This design was run with a modified .lib file in place of the original IHP SG13G2 PDK's. Gate delays, capacitances and power were changed (see the excerpt below), so these are not the results of the original IHP SG13G2. The PDK's .lef, .gds and wire RC files are unchanged.

### src/rtl/seg7_scan_driver_if.sv
// Display-side bundle for seg7_scan_driver: scan index and frame data in,
// active-low anode/segment/decimal-point drive and frame pulse out.
interface seg7_scan_driver_if;
   logic [2:0]  scan_idx;
   logic [31:0] value;
   logic [7:0]  dp_in;
   logic [7:0]  digit_en;
   logic        lz_blank;
   logic [7:0]  an;
   logic [6:0]  seg;
   logic        dp;
   logic        frame_start;

   modport master (
      output scan_idx, value, dp_in, digit_en, lz_blank,
      input  an, seg, dp, frame_start
   );

   modport slave (
      input  scan_idx, value, dp_in, digit_en, lz_blank,
      output an, seg, dp, frame_start
   );
endinterface

### src/rtl/seg7_scan_driver.sv
// 8-digit common-anode seven-segment back end: per-frame value snapshot,
// anti-ghosting blank interval on every index change, registered active-low drive.
module seg7_scan_driver #(
   parameter int BLANK_CYCLES = 4
) (
   input  logic                clk,
   input  logic                rst,
   seg7_scan_driver_if.slave   bus
);
   typedef enum logic [1:0] {
      ST_IDLE  = 2'd0,
      ST_BLANK = 2'd1,
      ST_SHOW  = 2'd2
   } state_e;

   state_e      state_q, state_d;
   logic [2:0]  idx_q, idx_d;
   logic [2:0]  cur_q, cur_d;
   logic [7:0]  cnt_q, cnt_d;
   logic [31:0] snap_q, snap_d;
   logic [7:0]  an_q, an_d;
   logic [6:0]  seg_q, seg_d;
   logic        dp_q, dp_d;
   logic        frame_start_q, frame_start_d;

   logic        change_s;
   logic [3:0]  nib_s;
   logic        lzb_s;
   logic        lit_s;

   // Active-low {g,f,e,d,c,b,a} pattern for one hex nibble.
   function automatic logic [6:0] hex_seg(input logic [3:0] n);
      logic [6:0] s;
      case (n)
         4'h0:    s = 7'h40;
         4'h1:    s = 7'h79;
         4'h2:    s = 7'h24;
         4'h3:    s = 7'h30;
         4'h4:    s = 7'h19;
         4'h5:    s = 7'h12;
         4'h6:    s = 7'h02;
         4'h7:    s = 7'h78;
         4'h8:    s = 7'h00;
         4'h9:    s = 7'h10;
         4'hA:    s = 7'h08;
         4'hB:    s = 7'h03;
         4'hC:    s = 7'h46;
         4'hD:    s = 7'h21;
         4'hE:    s = 7'h06;
         4'hF:    s = 7'h0E;
         default: s = 7'h7F;
      endcase
      return s;
   endfunction

   assign change_s = (bus.scan_idx != idx_q);

   // Next-state: any index change (or leaving IDLE) restarts the blank interval.
   always_comb begin
      state_d       = state_q;
      idx_d         = bus.scan_idx;
      cur_d         = cur_q;
      cnt_d         = cnt_q;
      snap_d        = snap_q;
      frame_start_d = 1'b0;
      if ((state_q == ST_IDLE) || change_s) begin
         state_d = ST_BLANK;
         cur_d   = bus.scan_idx;
         cnt_d   = 8'(BLANK_CYCLES - 1);
         if (bus.scan_idx == 3'd0) begin
            snap_d        = bus.value;
            frame_start_d = 1'b1;
         end else begin
            snap_d        = snap_q;
         end
      end else begin
         case (state_q)
            ST_BLANK: begin
               if (cnt_q == 8'd0) begin
                  state_d = ST_SHOW;
               end else begin
                  cnt_d = cnt_q - 8'd1;
               end
            end
            ST_SHOW:  state_d = ST_SHOW;
            default:  state_d = ST_IDLE;
         endcase
      end
   end

   // Output drive is computed from next-state so the registered pins track the FSM edge-for-edge.
   always_comb begin
      nib_s = snap_d[{cur_d, 2'b00} +: 4];
      lzb_s = bus.lz_blank && (cur_d != 3'd0) && ((snap_d >> {cur_d, 2'b00}) == 32'h0);
      lit_s = (state_d == ST_SHOW) && bus.digit_en[cur_d] && !lzb_s;
      if (lit_s) begin
         an_d  = ~(8'h01 << cur_d);
         seg_d = hex_seg(nib_s);
         dp_d  = ~bus.dp_in[cur_d];
      end else begin
         an_d  = 8'hFF;
         seg_d = 7'h7F;
         dp_d  = 1'b1;
      end
   end

   // State and output registers.
   always_ff @(posedge clk or negedge rst) begin
      if (!rst) begin
         state_q       <= ST_IDLE;
         idx_q         <= 3'd0;
         cur_q         <= 3'd0;
         cnt_q         <= 8'd0;
         snap_q        <= 32'h0;
         an_q          <= 8'hFF;
         seg_q         <= 7'h7F;
         dp_q          <= 1'b1;
         frame_start_q <= 1'b0;
      end else begin
         state_q       <= state_d;
         idx_q         <= idx_d;
         cur_q         <= cur_d;
         cnt_q         <= cnt_d;
         snap_q        <= snap_d;
         an_q          <= an_d;
         seg_q         <= seg_d;
         dp_q          <= dp_d;
         frame_start_q <= frame_start_d;
      end
   end

   assign bus.an          = an_q;
   assign bus.seg         = seg_q;
   assign bus.dp          = dp_q;
   assign bus.frame_start = frame_start_q;
endmodule

### src/flat_wrapper.sv
// flat-port wrapper written by rule: the top's interface ports become plain ports
module seg7_scan_driver_flat 
#(
   parameter int BLANK_CYCLES = 4
)
  (clk, rst, bus_scan_idx, bus_value, bus_dp_in, bus_digit_en, bus_lz_blank, bus_an, bus_seg, bus_dp, bus_frame_start);
  seg7_scan_driver_if bus_i ();
  input  logic clk;
  input  logic rst;
  input wire logic [$bits(bus_i.scan_idx)-1:0] bus_scan_idx;
  input wire logic [$bits(bus_i.value)-1:0] bus_value;
  input wire logic [$bits(bus_i.dp_in)-1:0] bus_dp_in;
  input wire logic [$bits(bus_i.digit_en)-1:0] bus_digit_en;
  input wire logic [$bits(bus_i.lz_blank)-1:0] bus_lz_blank;
  output wire logic [$bits(bus_i.an)-1:0] bus_an;
  output wire logic [$bits(bus_i.seg)-1:0] bus_seg;
  output wire logic [$bits(bus_i.dp)-1:0] bus_dp;
  output wire logic [$bits(bus_i.frame_start)-1:0] bus_frame_start;
  assign bus_i.scan_idx = bus_scan_idx;
  assign bus_i.value = bus_value;
  assign bus_i.dp_in = bus_dp_in;
  assign bus_i.digit_en = bus_digit_en;
  assign bus_i.lz_blank = bus_lz_blank;
  assign bus_an = bus_i.an;
  assign bus_seg = bus_i.seg;
  assign bus_dp = bus_i.dp;
  assign bus_frame_start = bus_i.frame_start;
  seg7_scan_driver #(.BLANK_CYCLES(BLANK_CYCLES)) u_core (.clk(clk), .rst(rst), .bus(bus_i));
endmodule
### config.mk
export PLATFORM = ihp-sg13g2
export DESIGN_NAME = seg7_scan_driver_flat
export DESIGN_NICKNAME = d
export VERILOG_FILES = /design/src/rtl/seg7_scan_driver_if.sv /design/src/rtl/seg7_scan_driver.sv /design/src/flat_wrapper.sv
export SDC_FILE = /design/constraint.sdc
export NUM_CORES = 1
export LEC_CHECK = 0
export BUFFER_PORTS_ARGS = -buffer_cell sg13g2_buf_2
export CORE_ASPECT_RATIO = 0.9
export CORE_MARGIN = 20
export CORE_UTILIZATION = 30
export DETAILED_ROUTE_END_ITERATION = 10
export GPL_ROUTABILITY_DRIVEN = 0
export LIB_FILES = /design/modified/sg13g2_stdcell_typ_1p20V_25C.lib
export PLACE_DENSITY_LB_ADDON = 0.08
export SYNTH_ARGS = -nofsm -noshare
export SYNTH_HDL_FRONTEND = slang
export SYNTH_SLANG_ARGS = --single-unit
### constraint.sdc
create_clock -name clk -period 5.05 [get_ports clk]
set_clock_uncertainty 0.1 [all_clocks]
set_input_delay 0.505 -clock clk [delete_from_list [all_inputs] [get_ports clk]]
set_output_delay 0.505 -clock clk [all_outputs]
set_load 0.02 [all_outputs]
### ihp-sg13g2_excerpts/config.mk
# Excerpt of ihp-sg13g2/config.mk
# The design's config.mk overrides what is set with ?=.
export DONT_USE_CELLS += \
sg13g2_lgcp_1 \
sg13g2_sighold \
sg13g2_slgcp_1 \
sg13g2_dfrbp_2
export CORE_MARGIN ?= 17.5
export PLACE_DENSITY ?= 0.65
export MIN_ROUTING_LAYER    ?= Metal2
export MAX_ROUTING_LAYER    ?= Metal5
### ihp-sg13g2_excerpts/tech.lef
# Excerpt of ihp-sg13g2/lef/sg13g2_tech.lef
LAYER Metal1
  TYPE ROUTING ;
  DIRECTION HORIZONTAL ;
  PITCH 0.42 ;
  WIDTH 0.16 ;
END Metal1
LAYER Metal2
  TYPE ROUTING ;
  DIRECTION VERTICAL ;
  PITCH 0.48 ;
  WIDTH 0.20 ;
END Metal2
LAYER Metal3
  TYPE ROUTING ;
  DIRECTION HORIZONTAL ;
  PITCH 0.42 ;
  WIDTH 0.20 ;
END Metal3
LAYER Metal4
  TYPE ROUTING ;
  DIRECTION VERTICAL ;
  PITCH 0.48 ;
  WIDTH 0.20 ;
END Metal4
LAYER Metal5
  TYPE ROUTING ;
  DIRECTION HORIZONTAL ;
  PITCH 0.42 ;
  WIDTH 0.20 ;
END Metal5
# Excerpt of ihp-sg13g2/lef/sg13g2_stdcell.lef
SITE CoreSite
  CLASS CORE ;
  SIZE 0.48 BY 3.78 ;
END CoreSite
### ihp-sg13g2_excerpts/setRC.tcl
# Excerpt of ihp-sg13g2/setRC.tcl
# kohm/um and pF/um, for estimates until the routed wires are extracted.
set_layer_rc -layer Metal2 -resistance 2.53519E-03 -capacitance 1.69121E-04
set_layer_rc -layer Metal3 -resistance 1.54329E-03 -capacitance 1.82832E-04
set_layer_rc -layer Metal4 -resistance 6.31424E-04 -capacitance 1.66454E-04
set_layer_rc -layer Metal5 -resistance 6.84051E-04 -capacitance 8.57431E-05
set_wire_rc -signal -resistance 2.07259E-03 -capacitance 1.73072E-04
set_wire_rc -clock -resistance 2.48603E-03 -capacitance 1.44812E-04
### ihp-sg13g2_excerpts/modified/cells.lib
/* modified .lib (not the original values) */
/* Excerpt of the modified library that the flow read. Cells: for some kinds of gate, the type with
   the most total area after synthesis of the first run. Some cells of the worst setup path after
   layout of the first run are included. Delay tables are given for some arcs of that path, cut to
   the rows and columns near its slews and loads. Of an arc's conditions, only those that set its
   delay on the path are kept. The other tables are samples, cut to their first index points. Other
   cells, attributes and tables are omitted. */
/* /design/modified/sg13g2_stdcell_typ_1p20V_25C.lib (modified) */
library (sg13g2_stdcell_typ_1p20V_25C) {
  delay_model : table_lookup;
  capacitive_load_unit (1,pf);
  leakage_power_unit : "1pW";
  time_unit : "1ns";
  voltage_unit : "1V";
  nom_voltage : 1.2;
  power_lut_template (POWER_7x7ds1) {
    variable_1 : input_transition_time;
    variable_2 : total_output_net_capacitance;
  }
  lu_table_template (TIMING_DELAY_7x7ds1) {
    variable_1 : input_net_transition;
    variable_2 : total_output_net_capacitance;
  }
  power_lut_template (passive_POWER_7x1ds1) {
    variable_1 : input_transition_time;
  }
  cell (sg13g2_a21oi_1) {
    area : 9.072;
    cell_leakage_power : 233.533;
    pin (Y) {
      direction : "output";
      function : "!((A1*A2)+B1)";
      max_capacitance : 0.3;
    }
    pin (A1) {
      direction : "input";
      capacitance : 0.00235086;
    }
    pin (A2) {
      direction : "input";
      capacitance : 0.0023786;
    }
    pin (B1) {
      direction : "input";
      capacitance : 0.00224507;
    }
  }
  cell (sg13g2_a221oi_1) {
    area : 14.5152;
    pin (Y) {
      direction : "output";
      function : "!((A1*A2)+(B1*B2)+C1)";
      max_capacitance : 0.3;
      timing () {
        related_pin : "C1";
        timing_sense : negative_unate;
        timing_type : combinational;
        when : "(!A1 * !A2 * B1 * !B2)";
        cell_rise (TIMING_DELAY_7x7ds1) {
          index_1 ("0.0186, 0.0966");
          index_2 ("0.0234, 0.039");
          values ( \
            "0.296251, 0.444206", \
            "0.338234, 0.486837" \
          );
        }
      }
    }
    pin (A1) {
      direction : "input";
      capacitance : 0.00231391;
    }
    pin (A2) {
      direction : "input";
      capacitance : 0.00234193;
    }
    pin (B1) {
      direction : "input";
      capacitance : 0.00228113;
    }
    pin (B2) {
      direction : "input";
      capacitance : 0.00235606;
    }
    pin (C1) {
      direction : "input";
      capacitance : 0.0022276;
    }
  }
  cell (sg13g2_and3_1) {
    area : 12.7008;
    cell_leakage_power : 151.062;
    pin (X) {
      direction : "output";
      function : "(A*B*C)";
      max_capacitance : 0.3;
    }
    pin (A) {
      direction : "input";
      capacitance : 0.00182572;
    }
    pin (B) {
      direction : "input";
      capacitance : 0.00181038;
    }
    pin (C) {
      direction : "input";
      capacitance : 0.00181619;
    }
  }
  cell (sg13g2_and4_1) {
    area : 14.5152;
    pin (X) {
      direction : "output";
      function : "(A*B*C*D)";
      max_capacitance : 0.3;
      timing () {
        related_pin : "B";
        timing_sense : positive_unate;
        timing_type : combinational;
        cell_rise (TIMING_DELAY_7x7ds1) {
          index_1 ("0.0966, 0.174, 0.3294");
          index_2 ("0.001, 0.0234, 0.039");
          values ( \
            "0.27483, 0.420954, 0.50047", \
            "0.31598, 0.46466, 0.5445", \
            "0.379902, 0.533747, 0.614201" \
          );
        }
      }
    }
    pin (A) {
      direction : "input";
      capacitance : 0.00170623;
    }
    pin (B) {
      direction : "input";
      capacitance : 0.00179697;
    }
    pin (C) {
      direction : "input";
      capacitance : 0.00179366;
    }
    pin (D) {
      direction : "input";
      capacitance : 0.00179939;
    }
  }
  cell (sg13g2_buf_1) {
    area : 7.2576;
    cell_leakage_power : 130.174;
    pin (X) {
      direction : "output";
      function : "A";
      max_capacitance : 0.3;
      timing () {
        related_pin : "A";
        timing_sense : positive_unate;
        timing_type : combinational;
        cell_rise (TIMING_DELAY_7x7ds1) {
          index_1 ("0.0186, 0.0966, 0.174, 0.3294");
          index_2 ("0.0234, 0.039, 0.0648");
          values ( \
            "0.129153, 0.177958, 0.258517", \
            "0.167135, 0.21602, 0.296453", \
            "0.191272, 0.240064, 0.320632", \
            "0.227028, 0.275728, 0.355933" \
          );
        }
      }
    }
    pin (A) {
      direction : "input";
      capacitance : 0.00158437;
    }
  }
  cell (sg13g2_dfrbpq_1) {
    area : 48.9888;
    cell_leakage_power : 551.357;
    pin (Q) {
      direction : "output";
      function : "IQ";
      max_capacitance : 0.3;
      timing () {
        related_pin : "CLK";
        timing_sense : non_unate;
        timing_type : rising_edge;
        cell_rise (TIMING_DELAY_7x7ds1) {
          index_1 ("0.0186, 0.0966");
          index_2 ("0.001, 0.0234");
          values ( \
            "0.24072, 0.341196", \
            "0.29858, 0.399941" \
          );
        }
      }
    }
    pin (CLK) {
      direction : "input";
      capacitance : 0.00191108;
      internal_power () {
        rise_power (passive_POWER_7x1ds1) {
          index_1 ("0.0186, 0.0966, 0.174");
          values ( \
            "0.0082851, 0.00799537, 0.00801517" \
          );
        }
      }
    }
    pin (D) {
      direction : "input";
      capacitance : 0.000979538;
    }
    pin (RESET_B) {
      direction : "input";
      capacitance : 0.0035098;
    }
    ff (IQ,IQN) {
      clear : "RESET_B'";
      clocked_on : "CLK";
      next_state : "D";
    }
  }
  cell (sg13g2_inv_1) {
    area : 5.4432;
    cell_leakage_power : 76.2339;
    pin (Y) {
      direction : "output";
      function : "!(A)";
      max_capacitance : 0.3;
    }
    pin (A) {
      direction : "input";
      capacitance : 0.00275275;
    }
  }
  cell (sg13g2_inv_8) {
    area : 18.144;
    pin (Y) {
      direction : "output";
      function : "!(A)";
      max_capacitance : 2.4;
      timing () {
        related_pin : "A";
        timing_sense : negative_unate;
        timing_type : combinational;
        cell_rise (TIMING_DELAY_7x7ds1) {
          index_1 ("0.174, 0.3294, 0.6408");
          index_2 ("0.001, 0.1872, 0.312");
          values ( \
            "0.0497805, 0.218502, 0.287129", \
            "0.0600158, 0.288879, 0.375367", \
            "0.0711489, 0.390905, 0.507753" \
          );
        }
      }
    }
    pin (A) {
      direction : "input";
      capacitance : 0.0215527;
    }
  }
  cell (sg13g2_mux2_1) {
    area : 18.144;
    cell_leakage_power : 285.753;
    pin (X) {
      direction : "output";
      function : "(!S*A0)+(S*A1)";
      max_capacitance : 0.3;
      internal_power () {
        related_pin : "S";
        rise_power (POWER_7x7ds1) {
          index_1 ("0.0186, 0.0966, 0.174");
          index_2 ("0.001, 0.0234, 0.039");
          values ( \
            "0.00780602, 0.00813334, 0.00815699", \
            "0.00772747, 0.00803819, 0.00808841", \
            "0.00770064, 0.00795047, 0.00800344" \
          );
        }
      }
    }
    pin (A0) {
      direction : "input";
      capacitance : 0.00241908;
    }
    pin (A1) {
      direction : "input";
      capacitance : 0.00250961;
    }
    pin (S) {
      direction : "input";
      capacitance : 0.00439377;
    }
  }
  cell (sg13g2_mux4_1) {
    area : 38.1024;
    pin (X) {
      direction : "output";
      function : "(A0*(!S0*!S1))+(A1*(S0*!S1))+(A2*(!S0*S1))+(A3*(S0*S1))";
      max_capacitance : 0.3;
      timing () {
        related_pin : "S1";
        timing_sense : positive_unate;
        timing_type : combinational;
        when : "(!A1 * A3 * S0)";
        cell_rise (TIMING_DELAY_7x7ds1) {
          index_1 ("0.0966, 0.174, 0.3294");
          index_2 ("0.001, 0.0234");
          values ( \
            "0.162104, 0.287775", \
            "0.194239, 0.321724", \
            "0.238525, 0.371227" \
          );
        }
      }
    }
    pin (A0) {
      direction : "input";
      capacitance : 0.00242069;
    }
    pin (A1) {
      direction : "input";
      capacitance : 0.00240097;
    }
    pin (A2) {
      direction : "input";
      capacitance : 0.00241951;
    }
    pin (A3) {
      direction : "input";
      capacitance : 0.00247324;
    }
    pin (S0) {
      direction : "input";
      capacitance : 0.00717644;
    }
    pin (S1) {
      direction : "input";
      capacitance : 0.0043657;
    }
  }
  cell (sg13g2_nand2_1) {
    area : 7.2576;
    cell_leakage_power : 107.244;
    pin (Y) {
      direction : "output";
      function : "!(A*B)";
      max_capacitance : 0.3;
      timing () {
        related_pin : "A";
        timing_sense : negative_unate;
        timing_type : combinational;
        cell_rise (TIMING_DELAY_7x7ds1) {
          index_1 ("0.0186, 0.0966");
          index_2 ("0.001, 0.0234, 0.039");
          values ( \
            "0.0299878, 0.114656, 0.171727", \
            "0.0576914, 0.170957, 0.230064" \
          );
        }
      }
    }
    pin (A) {
      direction : "input";
      capacitance : 0.0023376;
    }
    pin (B) {
      direction : "input";
      capacitance : 0.00241228;
    }
  }
  cell (sg13g2_nor2_1) {
    area : 7.2576;
    cell_leakage_power : 107.801;
    pin (Y) {
      direction : "output";
      function : "!(A+B)";
      max_capacitance : 0.3;
    }
    pin (A) {
      direction : "input";
      capacitance : 0.0031319;
    }
    pin (B) {
      direction : "input";
      capacitance : 0.00300663;
    }
  }
  cell (sg13g2_nor4_2) {
    area : 21.7728;
    pin (Y) {
      direction : "output";
      function : "!(A+B+C+D)";
      max_capacitance : 0.6;
      timing () {
        related_pin : "A";
        timing_sense : negative_unate;
        timing_type : combinational;
        cell_rise (TIMING_DELAY_7x7ds1) {
          index_1 ("0.0966, 0.174");
          index_2 ("0.001, 0.0468");
          values ( \
            "0.150326, 0.453332", \
            "0.168645, 0.474819" \
          );
        }
      }
    }
    pin (A) {
      direction : "input";
      capacitance : 0.00593165;
    }
    pin (B) {
      direction : "input";
      capacitance : 0.00588867;
    }
    pin (C) {
      direction : "input";
      capacitance : 0.00584222;
    }
    pin (D) {
      direction : "input";
      capacitance : 0.00569999;
    }
  }
  cell (sg13g2_o21ai_1) {
    area : 9.072;
    cell_leakage_power : 268.477;
    pin (Y) {
      direction : "output";
      function : "!((A1+A2)*B1)";
      max_capacitance : 0.3;
      timing () {
        related_pin : "A2";
        timing_sense : negative_unate;
        timing_type : combinational;
        cell_rise (TIMING_DELAY_7x7ds1) {
          index_1 ("0.0966, 0.174");
          index_2 ("0.001, 0.0234, 0.039");
          values ( \
            "0.11163, 0.32003, 0.456839", \
            "0.137848, 0.36423, 0.501595" \
          );
        }
      }
      internal_power () {
        related_pin : "B1";
        rise_power (POWER_7x7ds1) {
          index_1 ("0.0186, 0.0966, 0.174");
          index_2 ("0.001, 0.0234, 0.039");
          values ( \
            "0.00182971, 0.00238457, 0.00237633", \
            "0.00166401, 0.00212956, 0.00217166", \
            "0.00182421, 0.00197327, 0.00212059" \
          );
        }
      }
    }
    pin (A1) {
      direction : "input";
      capacitance : 0.00320297;
    }
    pin (A2) {
      direction : "input";
      capacitance : 0.00317357;
    }
    pin (B1) {
      direction : "input";
      capacitance : 0.00304915;
    }
  }
  cell (sg13g2_or4_1) {
    area : 14.5152;
    cell_leakage_power : 120.386;
    pin (X) {
      direction : "output";
      function : "(A+B+C+D)";
      max_capacitance : 0.3;
      timing () {
        related_pin : "A";
        timing_sense : positive_unate;
        timing_type : combinational;
        cell_rise (TIMING_DELAY_7x7ds1) {
          index_1 ("0.0186, 0.0966, 0.174");
          index_2 ("0.001, 0.0234, 0.039");
          values ( \
            "0.082411, 0.167373, 0.221279", \
            "0.134969, 0.219744, 0.273668", \
            "0.171287, 0.257569, 0.311296" \
          );
        }
      }
    }
    pin (A) {
      direction : "input";
      capacitance : 0.00191501;
    }
    pin (B) {
      direction : "input";
      capacitance : 0.00184789;
    }
    pin (C) {
      direction : "input";
      capacitance : 0.00182365;
    }
    pin (D) {
      direction : "input";
      capacitance : 0.00176289;
    }
  }
  cell (sg13g2_xor2_1) {
    area : 14.5152;
    cell_leakage_power : 201.451;
    pin (X) {
      direction : "output";
      function : "(A^B)";
      max_capacitance : 0.3;
      timing () {
        related_pin : "A";
        timing_sense : positive_unate;
        timing_type : combinational;
        when : "!B";
        cell_fall (TIMING_DELAY_7x7ds1) {
          index_1 ("0.0186, 0.0966");
          index_2 ("0.001, 0.0234, 0.039");
          values ( \
            "0.173561, 0.295396, 0.365516", \
            "0.230832, 0.354675, 0.425144" \
          );
        }
      }
    }
    pin (A) {
      direction : "input";
      capacitance : 0.00459622;
    }
    pin (B) {
      direction : "input";
      capacitance : 0.00410849;
    }
  }
}
The following results are with the modified .lib, not the original.
### Yosys cells after proc, flatten, opt, wreduce, memory -nomap -nowiden

Memories as Yosys holds them, arrays and structs flattened.
Cells that the tools add are included.

| storage, ports and cells | value |
|---|---|
| register bits after elaboration | 65 |
| latch bits | 0 |
| bits in writable memories | 0 |
| memory bits (read-only) | 112 |
| bits of input ports | 54 |
| output and inout bits | 17 |
| memories kept | 1 |

| cells by class | value |
|---|---|
| add/subtract/negate cells | 1 |
| $mul | 0 |
| divide/modulo/power cells | 0 |
| $lt $le $gt $ge | 1 |
| equality and inequality tests | 5 |
| shifts and indexed selects | 3 |
| mux-type cells | 18 |
| bitwise logic cells | 2 |
| reduce and logical (&&, ||, !) cells | 13 |

Memory list:

| name | depth | bits a word | rd ports | clocked after memory_dff | wr ports | RTL line | source |
|---|---|---|---|---|---|---|---|
| (name not given) | 16 | 7 | 1 | 0 | 0 | seg7_scan_driver.sv:34 | `case (n)` |

Operators by type and width:

| operator | count |
|---|---|
| two-way mux 32 bit | 2 |
| zero test 32 bit | 1 |
| two-way mux 8 bit | 4 |
| indexed part select 32 x 6 -> 4 bit | 1 |
| right shift 32 x 5 -> 32 bit | 1 |
| zero test 8 bit | 1 |
| inverter 8 bit | 1 |
| << shifter 1 x 3 -> 8 bit, first input constant | 1 |
| subtractor 8 x 1 -> 8 bit, second input constant | 1 |
| two-way mux 7 bit | 1 |
| binary-select mux 1 bit (select 3 bit) | 2 |
| two-way mux 1 bit | 5 |
| equality test 2 bit, second input constant | 2 |
| logical AND 1 bit | 4 |
| less-than comparator 3 x 4 -> 1 bit, second input constant | 1 |
| two-way mux 2 bit | 2 |
| case mux 2 bit (2 select lines) | 1 |
| zero test 3 bit | 1 |
| two-way mux 3 bit | 1 |
| != test 3 bit | 1 |
| nonzero test 3 bit | 1 |
| equality test 2 x 1 -> 1 bit, second input constant | 1 |
| zero test 2 bit | 1 |
| != test 2 x 1 -> 1 bit, second input constant | 1 |
| other kinds (5) | 5 |

### Longest topological paths before layout

Gate-level depths: netlist of the first run.

| logic depth | value |
|---|---|
| depth after elaboration | 9 |
| mapped depth | 14 |
| mapped depth without buffers | 10 |

### Worst setup path before layout of the first run

OpenSTA, ideal clock, no wires.

| timing | value |
|---|---|
| kind | in2reg |
| start point | input bus_scan_idx[2] |
| end point | register u_core.seg_q[6], in the netlist u_core.bus.seg[6] |
| data arrival time | 2.792 ns |
| required time | 4.754 ns |
| path slack | 1.963 ns |
| stages | 14 |
| path buffers | 4 |
| path through | buf_8 xor2_1 nor4_2 mux2_1 buf_8 inv_8 buf_8 mux4_1 and3_1 nand4_1 nand4_1 o21ai_1 buf_8 and4_1 |

| between the ends | value |
|---|---|
| cells in the longest elaborated chain, start to end | 9 |

Ends and longest elaborated chain:

| what | RTL line | source |
|---|---|---|
| from (decl) | flat_wrapper.sv:10 | `input wire logic [$bits(bus_i.scan_idx)-1:0] bus_scan_idx;` |
| != test 3 bit (*) | seg7_scan_driver.sv:56 | `assign change_s = (bus.scan_idx != idx_q);` |
| logical OR 1 bit (*) | seg7_scan_driver.sv:66 | `if ((state_q == ST_IDLE) \|\| change_s) begin` |
| two-way mux 3 bit (*) | seg7_scan_driver.sv:66 |  |
| named net u_core.cur_d[0] | seg7_scan_driver.sv:18 | `logic [2:0] cur_q, cur_d;` |
| branches (longest 5 deep; another with memory read (16 x 7 bit)) | n/a |  |
| two-way mux 7 bit (*) | seg7_scan_driver.sv:96 | `if (lit_s) begin` |
| to (signal assigned) | seg7_scan_driver.sv:126 | `seg_q <= seg_d;` |
| to (decl) | seg7_scan_driver.sv:22 | `logic [6:0] seg_q, seg_d;` |

Mark *: on every way through the listed nets, which the timed path passes. The select of a mux whose other input is x is not followed.
A chain may end at the register's enable or synchronous reset.

### Worst setup path after layout of the first run

| timing | value |
|---|---|
| start point | input bus_scan_idx[2] |
| end point | register u_core.seg_q[6], in the netlist u_core.bus.seg[6] |

| between the ends | value |
|---|---|
| cells in the longest elaborated chain, start to end | 9 |

Ends and longest elaborated chain:

| what | RTL line |
|---|---|
| branches (longest 8 deep; another with memory read (16 x 7 bit)) | n/a |
| two-way mux 7 bit (*) | seg7_scan_driver.sv:96 |

Mark *: on every way between the ends. The select of a mux whose other input is x is not followed.

### Use of the excerpt's cells after synthesis of the first run

Cells by type:

| cell type | count | area of all instances (sq um) |
|---|---|---|
| dfrbpq_1 | 65 | 3184.3 |
| mux2_1 | 51 | 925.3 |
| mux4_1 | 8 | 304.8 |
| o21ai_1 | 30 | 272.2 |
| nand2_1 | 33 | 239.5 |
| nor2_1 | 33 | 239.5 |
| inv_1 | 38 | 206.8 |
| buf_1 | 22 | 159.7 |
| a21oi_1 | 17 | 154.2 |
| and3_1 | 12 | 152.4 |
| a221oi_1 | 10 | 145.2 |
| or4_1 | 5 | 72.6 |
| xor2_1 | 5 | 72.6 |
| and4_1 | 4 | 58.1 |
| nor4_2 | 2 | 43.5 |
| inv_8 | 1 | 18.1 |
| other types (18) | 113 | 1231.7 |
| all cells | 449 | 7480.5 |

### Slew, load and delay along the final worst setup path of the first run

With extracted wires. A load is pins plus wire; the timer also models wire resistance, so a delay can differ from the table's value at that load.

| start of the path | value |
|---|---|
| kind | in2reg |
| arrival at the input port | 0.5050 ns |

Arc by arc:

| cell type | timing arc | edges | input wire delay (ns) | input transition (ns) | fanout | load (pF) | arc delay (ns) | output arrival (ns) |
|---|---|---|---|---|---|---|---|---|
| buf_2 | A->X | fall->fall | 0.0000 | 0.0001 | 7 | 0.0285 | 0.0996 | 0.6047 |
| xor2_1 | A->X | fall->fall | 0.0001 | 0.0616 | 2 | 0.0093 | 0.2508 | 0.8556 |
| nor4_2 | A->Y | fall->rise | 0.0000 | 0.1566 | 8 | 0.0416 | 0.4350 | 1.2906 |
| mux2_1 | S->X | rise->fall | 0.0009 | 0.4379 | 6 | 0.0600 | 0.6102 | 1.9016 |
| inv_8 | A->Y | fall->rise | 0.0010 | 0.3096 | 4 | 0.0195 | 0.0806 | 1.9832 |
| buf_1 | A->X | rise->rise | 0.0001 | 0.0761 | 7 | 0.0348 | 0.1925 | 2.1758 |
| mux4_1 | S1->X | rise->rise | 0.0005 | 0.1650 | 1 | 0.0080 | 0.2301 | 2.4064 |
| nor3_1 | C->Y | rise->fall | 0.0001 | 0.0866 | 1 | 0.0033 | 0.0566 | 2.4632 |
| a221oi_1 | C1->Y | fall->rise | 0.0000 | 0.0787 | 7 | 0.0319 | 0.4093 | 2.8724 |
| nor4_2 | C->Y | rise->fall | 0.0004 | 0.5823 | 2 | 0.0100 | 0.1637 | 3.0366 |
| o21ai_1 | A2->Y | fall->rise | 0.0001 | 0.1266 | 5 | 0.0152 | 0.2586 | 3.2953 |
| buf_1 | A->X | rise->rise | 0.0002 | 0.2375 | 8 | 0.0240 | 0.2074 | 3.5028 |
| and4_1 | B->X | rise->rise | 0.0003 | 0.1176 | 1 | 0.0025 | 0.2959 | 3.7990 |

| end of the path | value |
|---|---|
| data arrival time | 3.7990 ns |
| required time | 5.0438 ns |
| path slack | 1.2447 ns |

The following results are with the modified .lib, not the original.
==> metrics.txt, run 1 <==
status finished with violations; violated checks fanout limit; Cell Count Post-Placement 520; Worst Setup SP bus_scan_idx[2]; RSZ-0062 raised after global routing no; Final Hold Vio Count 0; Tapcells 0; dpl ws 0.9135 ns; Starting Density 0.3136; CORE AREA 23860 um2; H-tree depth 4; Sink Count 65; post-place instance area 7987 um2; share of layout cells above drive strength 1 0.1957; Max transition margin 0.7677; Post-CTS Hold Fix Bufs 0; count leader, synth dfrbpq_1; post-DP HPWL 14100 um; R2R cell count 12; Final WS setup 1.245 ns; Crit Path Class primary input to flop; worst r2r src u_core.idx_q[2]$_DFF_PN0_; FF+latch area 3184 um2; max-slew violations 0; fin cells 552; pin count of the biggest net entering global routing 17; top cells by area, synth dfrbpq_1, mux2_1, mux4_1; Logic pwr share 0.158; number of diodes 0; Total Neg Setup Slack 0 ns; capturing point of the worst reg2reg path u_core.bus.seg[6]$_DFF_PN1_; number of global-route vias before repair 3869; fillers 1561; R2R Setup Slk 1.32 ns; Root Buffer buf_8; sequential share of power 0.448; cell area after synthesis 7481 um2; FMAX 262.8 MHz; drt pass-1 iters 4; maximum vdd drop 2.492 mV; CP Cell Sequence buf_2 -> xor2_1 -> nor4_2 -> mux2_1 -> inv_8 -> buf_1 -> mux4_1 -> nor3_1 -> a221oi_1 -> nor4_2 -> o21ai_1 -> buf_1 -> and4_1; pwr dens 153.2 nW/um2; Final Cycle Share 0.7535; Sw Share 0.2247; Worst-Skew Late Latency 0.29 ns; Max stage delay on crit path 0.61 ns; GRT Resource Usage Total 0.06157; number of synthesized register bits 65; # resized after CTS 0; DR vias/cell 6.393; Finish-stage setup viols 0; via count 3529; crit path buf inv count 4; Die Span Y 189.8 um; share of the synthesized area in the top cell type 0.4257; Area growth syn-to-layout 18.60%; DIE AREA 39190 um2; clk buf depth 2; top cells by count, synth dfrbpq_1, mux2_1, inv_1; DRC 0; Seq/Total Area, Yosys 0.4257; Pint 0.001053 W; Setup crit end u_core.bus.seg[6]$_DFF_PN1_; startpoint type of the worst setup path primary input; first-pass GRT wire length 26550 um; Routed WL 17540 um; fin crit period 3.805 ns; Max-Cap Viols 0; hold depth 2; Worst EP required 5.04 ns; Clk pwr share 0.394; number of buffers created by CTS 17; nets@finish 593; Net Count, Synth 503; crit end category flop; initial antenna violation count 0; average cell area after synthesis 16.66 um2; die extent in x 206.5 um; max-fanout violation count 1; Initial DRC Count 144; Critical Path Stages 13; CP max-delay cell mux2_1; Net Switching 0.0003054 W; design area 8872 um2; Reg clk slew, reported paths 0.03 ns; antenna-violating nets left 0; Synth cell types 34; Synth area leader dfrbpq_1; IO Pins 71; Post-CTS Setup Bufs 0; Worst Path Max Fanout 8; CTS tree done; Top FF cell, synth dfrbpq_1; cells after synthesis 449; Worst Hold Class flop to flop; Largest delay share family, worst path simple AND/OR/NAND/NOR gates; synthesis warning total 1; CP arrival 3.80 ns; Port Buffer Count 70; number of placement rows 38; slew at the pin closest to its max-slew limit 0.5825 ns; wire length per cell 31.77 um; global route total overflow 0; area of the multi-input gates 3620 um2; leakage 1075 nW
==> routing by layer <==
layer / wire, um / vias to the layer above / track usage
Metal1: - / 1824 / -
Metal3: 8679 / 65 / 0.1090
Metal4: 501 / 2 / 0.001700
Metal2: 8347 / 1638 / 0.1385
Metal5: 8 / - / 0
==> power groups by stage <==
stage	sequential [W]	clock, W	combinational, W
floorplan	0.000593	0	0.000161
global placement	0.000614	0	0.000217
detailed placement	0.000613	0	0.000215
CTS	0.000609	0.000547	0.000217
global route	0.000614	0.000570	0.000242
finish	0.000609	0.000536	0.000215
==> cell usage in the layout (no fill, tap or decap), types with 5 or more instances in the layout <==
master	netlist	layout
nor3_1	15	15
nor2b_1	7	7
and3_1	12	12
and2_1	10	10
nand3_1	11	11
or4_1	5	5
a221oi_1	10	10
nor2_1	33	33
or3_1	5	5
buf_2	9	85
a21oi_1	17	17
buf_1	22	41
o21ai_1	30	30
buf_16	0	16
nand2_1	33	33
inv_1	38	38
a22oi_1	8	8
xor2_1	5	5
nand4_1	7	7
dfrbpq_1	65	65
mux4_1	8	8
nor4_1	14	14
mux2_1	51	51
==> worst register-to-register path: stages (launching register included) <==
cell and delay (ns):
dfrbpq_1 0.27, xor2_1 0.23, nor4_2 0.44, mux2_1 0.61
inv_8 0.08, buf_1 0.19, mux4_1 0.23, nor3_1 0.06
a221oi_1 0.41, nor4_2 0.16, o21ai_1 0.26, buf_1 0.21
and4_1 0.30
==> area by class of cell <==
class / count / area share
timing repair buffer: 111 / 0.1051
multi-input combinational: 302 / 0.4080
clock buffer: 32 / 0.09980
sequential: 65 / 0.3589
inverter: 42 / 0.02822
==> worst min path at each step <==
stage,startpoint,endpoint
2_1_floorplan,u_core.cnt_q[7]$_DFFE_PN0P_,u_core.cnt_q[7]$_DFFE_PN0P_
3_3_place_gp,u_core.cnt_q[7]$_DFFE_PN0P_,u_core.cnt_q[7]$_DFFE_PN0P_
3_5_place_dp,u_core.cnt_q[7]$_DFFE_PN0P_,u_core.cnt_q[7]$_DFFE_PN0P_
4_1_cts,bus_value[14],u_core.snap_q[14]$_DFF_PN0_
5_1_grt,bus_value[14],u_core.snap_q[14]$_DFF_PN0_
6_report,u_core.cnt_q[7]$_DFFE_PN0P_,u_core.cnt_q[7]$_DFFE_PN0P_
==> stage by stage <==
step           total power, W  hold WS (ns)  utilization
3_3_place_gp        0.0008316        0.3149       0.3348
6_report             0.001360        0.3226       0.3719
4_1_cts              0.001372        0.3050       0.3719
3_5_place_dp        0.0008282        0.3183       0.3348
2_1_floorplan       0.0007548        0.2868            -
5_1_grt              0.001426        0.3135       0.3719
==> registers in the layout, summed over array words and instances (netlist names) <==
name / cells
u_core.idx_q: 3
u_core.snap_q: 32
u_core.cnt_q: 8
u_core.bus.dp: 1
u_core.cur_q: 3
u_core.bus.an: 8
u_core.state_q: 2
u_core.bus.seg: 7
u_core.bus.frame_start: 1
==> logic make-up after synthesis <==
family,synth area share
AND/OR/NAND/NOR,0.2091
buffers and inverters,0.09047
XOR/XNOR,0.01552
flip-flops,0.4257
multiplexers,0.1645
AO/OA/AOI/OAI,0.09480
No activity file was read; power rests on OpenSTA's default activity.
==> inputs of run 2 (changes only) <==
==> constraint.sdc (replaced) <==
create_clock -name clk -period 3.9 [get_ports clk]
set_clock_uncertainty 0.1 [all_clocks]
set_input_delay 0.39 -clock clk [delete_from_list [all_inputs] [get_ports clk]]
set_output_delay 0.39 -clock clk [all_outputs]
set_load 0.02 [all_outputs]
The following results are with the modified .lib, not the original.
==> run 2 against run 1 <==
The flow still finishes with violations (fanout limit). Clock power up 30%. Utilization up 0.076 points. Design area up 0.20%. Register-to-register slack worse by 0.80 ns. First-iteration DRC count down 9.7%. Wire length down 1.1%. Via count down 1.4%. Combinational power up 30%. Count of clock-buffer cells in the layout unchanged. Critical path depth unchanged. Total power up 30%. Setup slack worse by 0.73 ns. Critical endpoint is now u_core.bus.seg[2]$_DFF_PN1_.
==> metrics.txt, run 2 (synthesis gave the netlist of run 1 again) <==
first-pass GRT wire length 26590 um; Finish-stage setup viols 0; R2R Setup Slk 0.52 ns; number of placement rows 38; capturing point of the worst reg2reg path u_core.bus.seg[2]$_DFF_PN1_; # resized after CTS 0; die extent in x 206.5 um; Largest delay share family, worst path buffers and inverters; CP arrival 3.39 ns; initial antenna violation count 0; Starting Density 0.3136; Worst Setup SP u_core.idx_q[0]$_DFF_PN0_; number of buffers created by CTS 17; Root Buffer buf_8; drt pass-1 iters 4; GRT Resource Usage Total 0.06164; startpoint type of the worst setup path flop; Setup crit end u_core.bus.seg[2]$_DFF_PN1_; post-DP HPWL 13790 um; crit path buf inv count 5; Reg clk slew, reported paths 0.03 ns; max-fanout violation count 1; number of diodes 0; Top reg by flops u_core.snap_q; max-slew violations 0; CP Cell Sequence xor2_1 -> nor4_2 -> buf_1 -> mux2_1 -> inv_2 -> buf_1 -> nand2_1 -> a221oi_1 -> buf_1 -> buf_1 -> and3_1 -> o21ai_1 -> and3_1; Tapcells 0; Port Buffer Count 70; Max stage delay on crit path 0.45 ns; commonest cells after routing, fill and taps aside buf_2, dfrbpq_1, mux2_1; FF+latch area 3184 um2; Max-Cap Viols 0; Post-CTS Setup Bufs 0; Critical Path Stages 13; fin crit period 3.383 ns; pin count of the biggest net entering global routing 17; pwr dens 198.6 nW/um2; CP max-delay cell mux2_1; CP most frequent cell buf_1; Max transition margin 0.8428; via count 3478; number of global-route vias before repair 3812; Final Util 0.3727; Worst-Skew Late Latency 0.29 ns; worst r2r src u_core.idx_q[0]$_DFF_PN0_; Sink Count 65; DR vias/cell 6.278; nets@finish 595; FMAX 295.6 MHz; DRC 0; antenna-violating nets left 0; DIE AREA 39190 um2; global route total overflow 0; fillers 1560; clk buf depth 2; post-place instance area 8005 um2; Worst Path Max Fanout 8; R2R cell count 13; Crit Path Class flop to flop; crit end category flop; violated checks fanout limit; design area 8891 um2; Area growth syn-to-layout 18.85%; RSZ-0062 raised after global routing no; Final Hold Vio Count 0; share of layout cells above drive strength 1 0.1986; CORE AREA 23860 um2; area of the multi-input gates 3620 um2; status finished with violations; Total Neg Setup Slack 0 ns; slew at the pin closest to its max-slew limit 0.3941 ns; IO Pins 71; CTS tree done; max reg flops 32; wire length per cell 31.30 um; Routed WL 17340 um; leakage 1072 nW; commonest non-fill, non-tap cell in the layout buf_2; Initial DRC Count 130; maximum vdd drop 4.993 mV; Worst Hold Class primary input to flop; Worst EP required 3.91 ns; Die Span Y 189.8 um; Post-CTS Hold Fix Bufs 0; Final Cycle Share 0.8675; H-tree depth 4
run 2: power by group:
part | internal, W | total (W) | switching (W)
clock network | 0.000499 | 0.000699 | 0.000199
logic | 0.000122 | 0.000279 | 0.000156
registers | 0.000743 | 0.000788 | 0.0000444
total | 0.00136 | 0.00177 | 0.000400
run 2: layout make-up:
type                    count  area share
repair buffers            113      0.1069
clock buffers              32     0.09959
inverters                  42     0.02816
multi-input cells         302      0.4071
flip-flops and latches     65      0.3582
run 2: worst reg2reg max path, stage delays in order (launching register included):
cell and delay (ns):
dfrbpq_1 0.27, xor2_1 0.23, nor4_2 0.26, buf_1 0.24
mux2_1 0.45, inv_2 0.19, buf_1 0.17, nand2_1 0.10
a221oi_1 0.27, buf_1 0.21, buf_1 0.18, and3_1 0.29
o21ai_1 0.09, and3_1 0.17
run 2: metrics by stage:
stage / total power, W / hold slack (ns) / std cells / setup WS (ns)
after detailed placement: 0.001073 / 0.3055 / 522 / 0.3117
final: 0.001766 / 0.1580 / 554 / 0.5169
after CTS: 0.001783 / 0.1491 / 554 / 0.5524
after global routing: 0.001857 / 0.1366 / 554 / 0.2781
after floorplan: 0.0009774 / 0.2868 / 449 / 0.9276
after global placement: 0.001075 / 0.3099 / 522 / 0.4357
run 2: worst min path at each step:
| stage | cells past startpoint | endpoint | start |
|---|---|---|---|
| finish | 1 | u_core.idx_q[0]$_DFF_PN0_ | bus_scan_idx[0] |
| global route | 1 | u_core.idx_q[0]$_DFF_PN0_ | bus_scan_idx[0] |
| CTS | 1 | u_core.idx_q[0]$_DFF_PN0_ | bus_scan_idx[0] |
| detailed placement | 2 | u_core.cnt_q[7]$_DFFE_PN0P_ | u_core.cnt_q[7]$_DFFE_PN0P_ |
| global placement | 2 | u_core.cnt_q[7]$_DFFE_PN0P_ | u_core.cnt_q[7]$_DFFE_PN0P_ |
| floorplan | 2 | u_core.cnt_q[7]$_DFFE_PN0P_ | u_core.cnt_q[7]$_DFFE_PN0P_ |
run 2: metal layers:
metal / GRT usage / wire length [um] / share of wire / vias up
Metal2: 0.1346 / 8186 / 0.47 / 1616
Metal4: 0.001473 / 300 / 0.017 / 0
Metal5: 0 / 0 / 0 / -
Metal1: - / - / - / 1824
Metal3: 0.1124 / 8856 / 0.51 / 38
==> inputs of run 3 (changes only) <==
--- a/config.mk
+++ b/config.mk
@@ -6,7 +6,6 @@
 export NUM_CORES = 1
 export LEC_CHECK = 0
 export BUFFER_PORTS_ARGS = -buffer_cell sg13g2_buf_2
-export CORE_ASPECT_RATIO = 0.9
 export CORE_MARGIN = 20
 export CORE_UTILIZATION = 30
 export DETAILED_ROUTE_END_ITERATION = 10
The following results are with the modified .lib, not the original.
==> run 3 against run 2 <==
The flow still finishes with violations (fanout limit). Non-clock buffer count up 3. Design area up 0.20%. Clock power about the same. Die area about the same. Register-to-register slack better by 0.02 ns. Worst hold slack better by 0.046 ns. Utilization down 0.76 points. Via count up 2.3%.
==> metrics.txt, run 3 (synthesis gave the netlist of run 1 again) <==
first-pass GRT wire length 27470 um; status finished with violations; Max transition margin 0.8203; Reg clk slew, reported paths 0.03 ns; die extent in x 197.9 um; max reg flops 32; Pint 0.001365 W; via count 3557; WL Metal4 167 um; crit end category flop; Net Switching 0.0004009 W; Worst EP required 3.89 ns; CTS tree done; Worst Min Path Start bus_value[21]; leakage 1108 nW; drt pass-1 iters 4; Port Buffer Count 70; worst r2r src u_core.idx_q[0]$_DFF_PN0_; max-slew violations 0; DIE AREA 39170 um2; CORE AREA 24400 um2; IO Pins 71; global route total overflow 0; nets@finish 598; Worst Hold Class primary input to flop; DRC 0; R2R Setup Slk 0.53 ns; Initial DRC Count 135; wire length per cell 32.13 um; Total Neg Setup Slack 0 ns; CP arrival 3.35 ns; hold depth 3; Crit Path Class flop to flop; Sink Count 65; pwr dens 198.3 nW/um2; number of diodes 0; Sw Share 0.2269; Final Hold Vio Count 0; Top reg by flops u_core.snap_q; startpoint type of the worst setup path flop; Starting Density 0.3066; Post-CTS Setup Bufs 0; Area growth syn-to-layout 19.09%; Worst Path Max Fanout 8; Final Util 0.3651; Max-Cap Viols 0; DR vias/cell 6.386; maximum vdd drop 3.279 mV; Clk pwr share 0.395; number of buffers created by CTS 17; commonest cells after routing, fill and taps aside buf_2, dfrbpq_1, mux2_1; Post-CTS Hold Fix Bufs 0; RSZ-0062 raised after global routing no; Final Cycle Share 0.8633; Tapcells 0; R2R cell count 12; Worst-Skew Late Latency 0.29 ns; violated checks fanout limit; Worst Hold Endpoint u_core.snap_q[21]$_DFF_PN0_; post-DP HPWL 14430 um; Metal2 WL 9690 um; max-fanout violation count 1; sequential share of power 0.446; FMAX 297.0 MHz; GRT Resource Usage Total 0.06355; H-tree depth 4; initial antenna violation count 0; routed wl Metal3 8039 um; pin count of the biggest net entering global routing 17; share of layout cells above drive strength 1 0.1939; fin crit period 3.367 ns; slew at the pin closest to its max-slew limit 0.4505 ns; Routed WL 17900 um; clk buf depth 2; Logic pwr share 0.159; Finish-stage setup viols 0; Root Buffer buf_8; Die Span Y 197.9 um; hold_ws 0.2041 ns; antenna-violating nets left 0; capturing point of the worst reg2reg path u_core.bus.seg[6]$_DFF_PN1_; number of global-route vias before repair 3902; number of placement rows 41; commonest non-fill, non-tap cell in the layout buf_2; # resized after CTS 0
-- run 3: critical path: stages, from the launching register on --
cell      delay [ns]
dfrbpq_1        0.26
xor2_1          0.25
nor4_2          0.24
buf_1           0.18
mux2_1          0.43
inv_2           0.14
buf_1           0.22
mux4_1          0.28
mux2_1          0.20
nand2_1         0.10
o21ai_1         0.24
buf_1           0.21
and4_1          0.31
-- run 3: worst max path at each step --
stage                              start                           to  slack [ns]  cells past startpoint
2_1_floorplan            bus_scan_idx[2]  u_core.bus.seg[6]$_DFF_PN1_        0.93                     14
3_3_place_gp             bus_scan_idx[2]  u_core.bus.seg[6]$_DFF_PN1_        0.34                     13
3_5_place_dp             bus_scan_idx[2]  u_core.bus.seg[6]$_DFF_PN1_        0.29                     13
4_1_cts        u_core.idx_q[0]$_DFF_PN0_  u_core.bus.seg[6]$_DFF_PN1_        0.50                     12
5_1_grt        u_core.idx_q[0]$_DFF_PN0_  u_core.bus.seg[6]$_DFF_PN1_        0.20                     12
6_report       u_core.idx_q[0]$_DFF_PN0_  u_core.bus.seg[6]$_DFF_PN1_        0.53                     12
-- run 3: layer usage --
metal / vias up / GRT usage / share of wire
Metal1: 1841 / - / -
Metal2: 1675 / 0.1575 / 0.54
Metal3: 41 / 0.1027 / 0.45
Metal4: 0 / 0 / 0.0093
Metal5: - / 0 / 0
-- run 3: area by class of cell --
type	instances	area, um2
clock buffer	32	885.4
fill	1603	15490
inverter	42	250.4
multi-input combinational	302	3620
sequential	65	3184
timing repair buffer	116	968.9
-- run 3: stage by stage --
step            power, W  setup slack (ns)  instance area (um2)  instances
2_1_floorplan  0.0009774            0.9276                 7481        449
3_3_place_gp    0.001074            0.3419                 8023        525
3_5_place_dp    0.001075            0.2924                 8023        525
4_1_cts         0.001786            0.4981                 8909        557
5_1_grt         0.001856            0.1954                 8909        557
6_report        0.001767            0.5330                 8909        557
-- run 3: power by group through the flow --
| stage | registers, W | clock network, W | logic (W) |
|---|---|---|---|
| 3_3_place_gp | 0.000795 | 0 | 0.000279 |
| 5_1_grt | 0.000797 | 0.000741 | 0.000318 |
| 4_1_cts | 0.000789 | 0.000715 | 0.000282 |
| 3_5_place_dp | 0.000794 | 0 | 0.000281 |
| 6_report | 0.000788 | 0.000697 | 0.000281 |
| 2_1_floorplan | 0.000768 | 0 | 0.000209 |
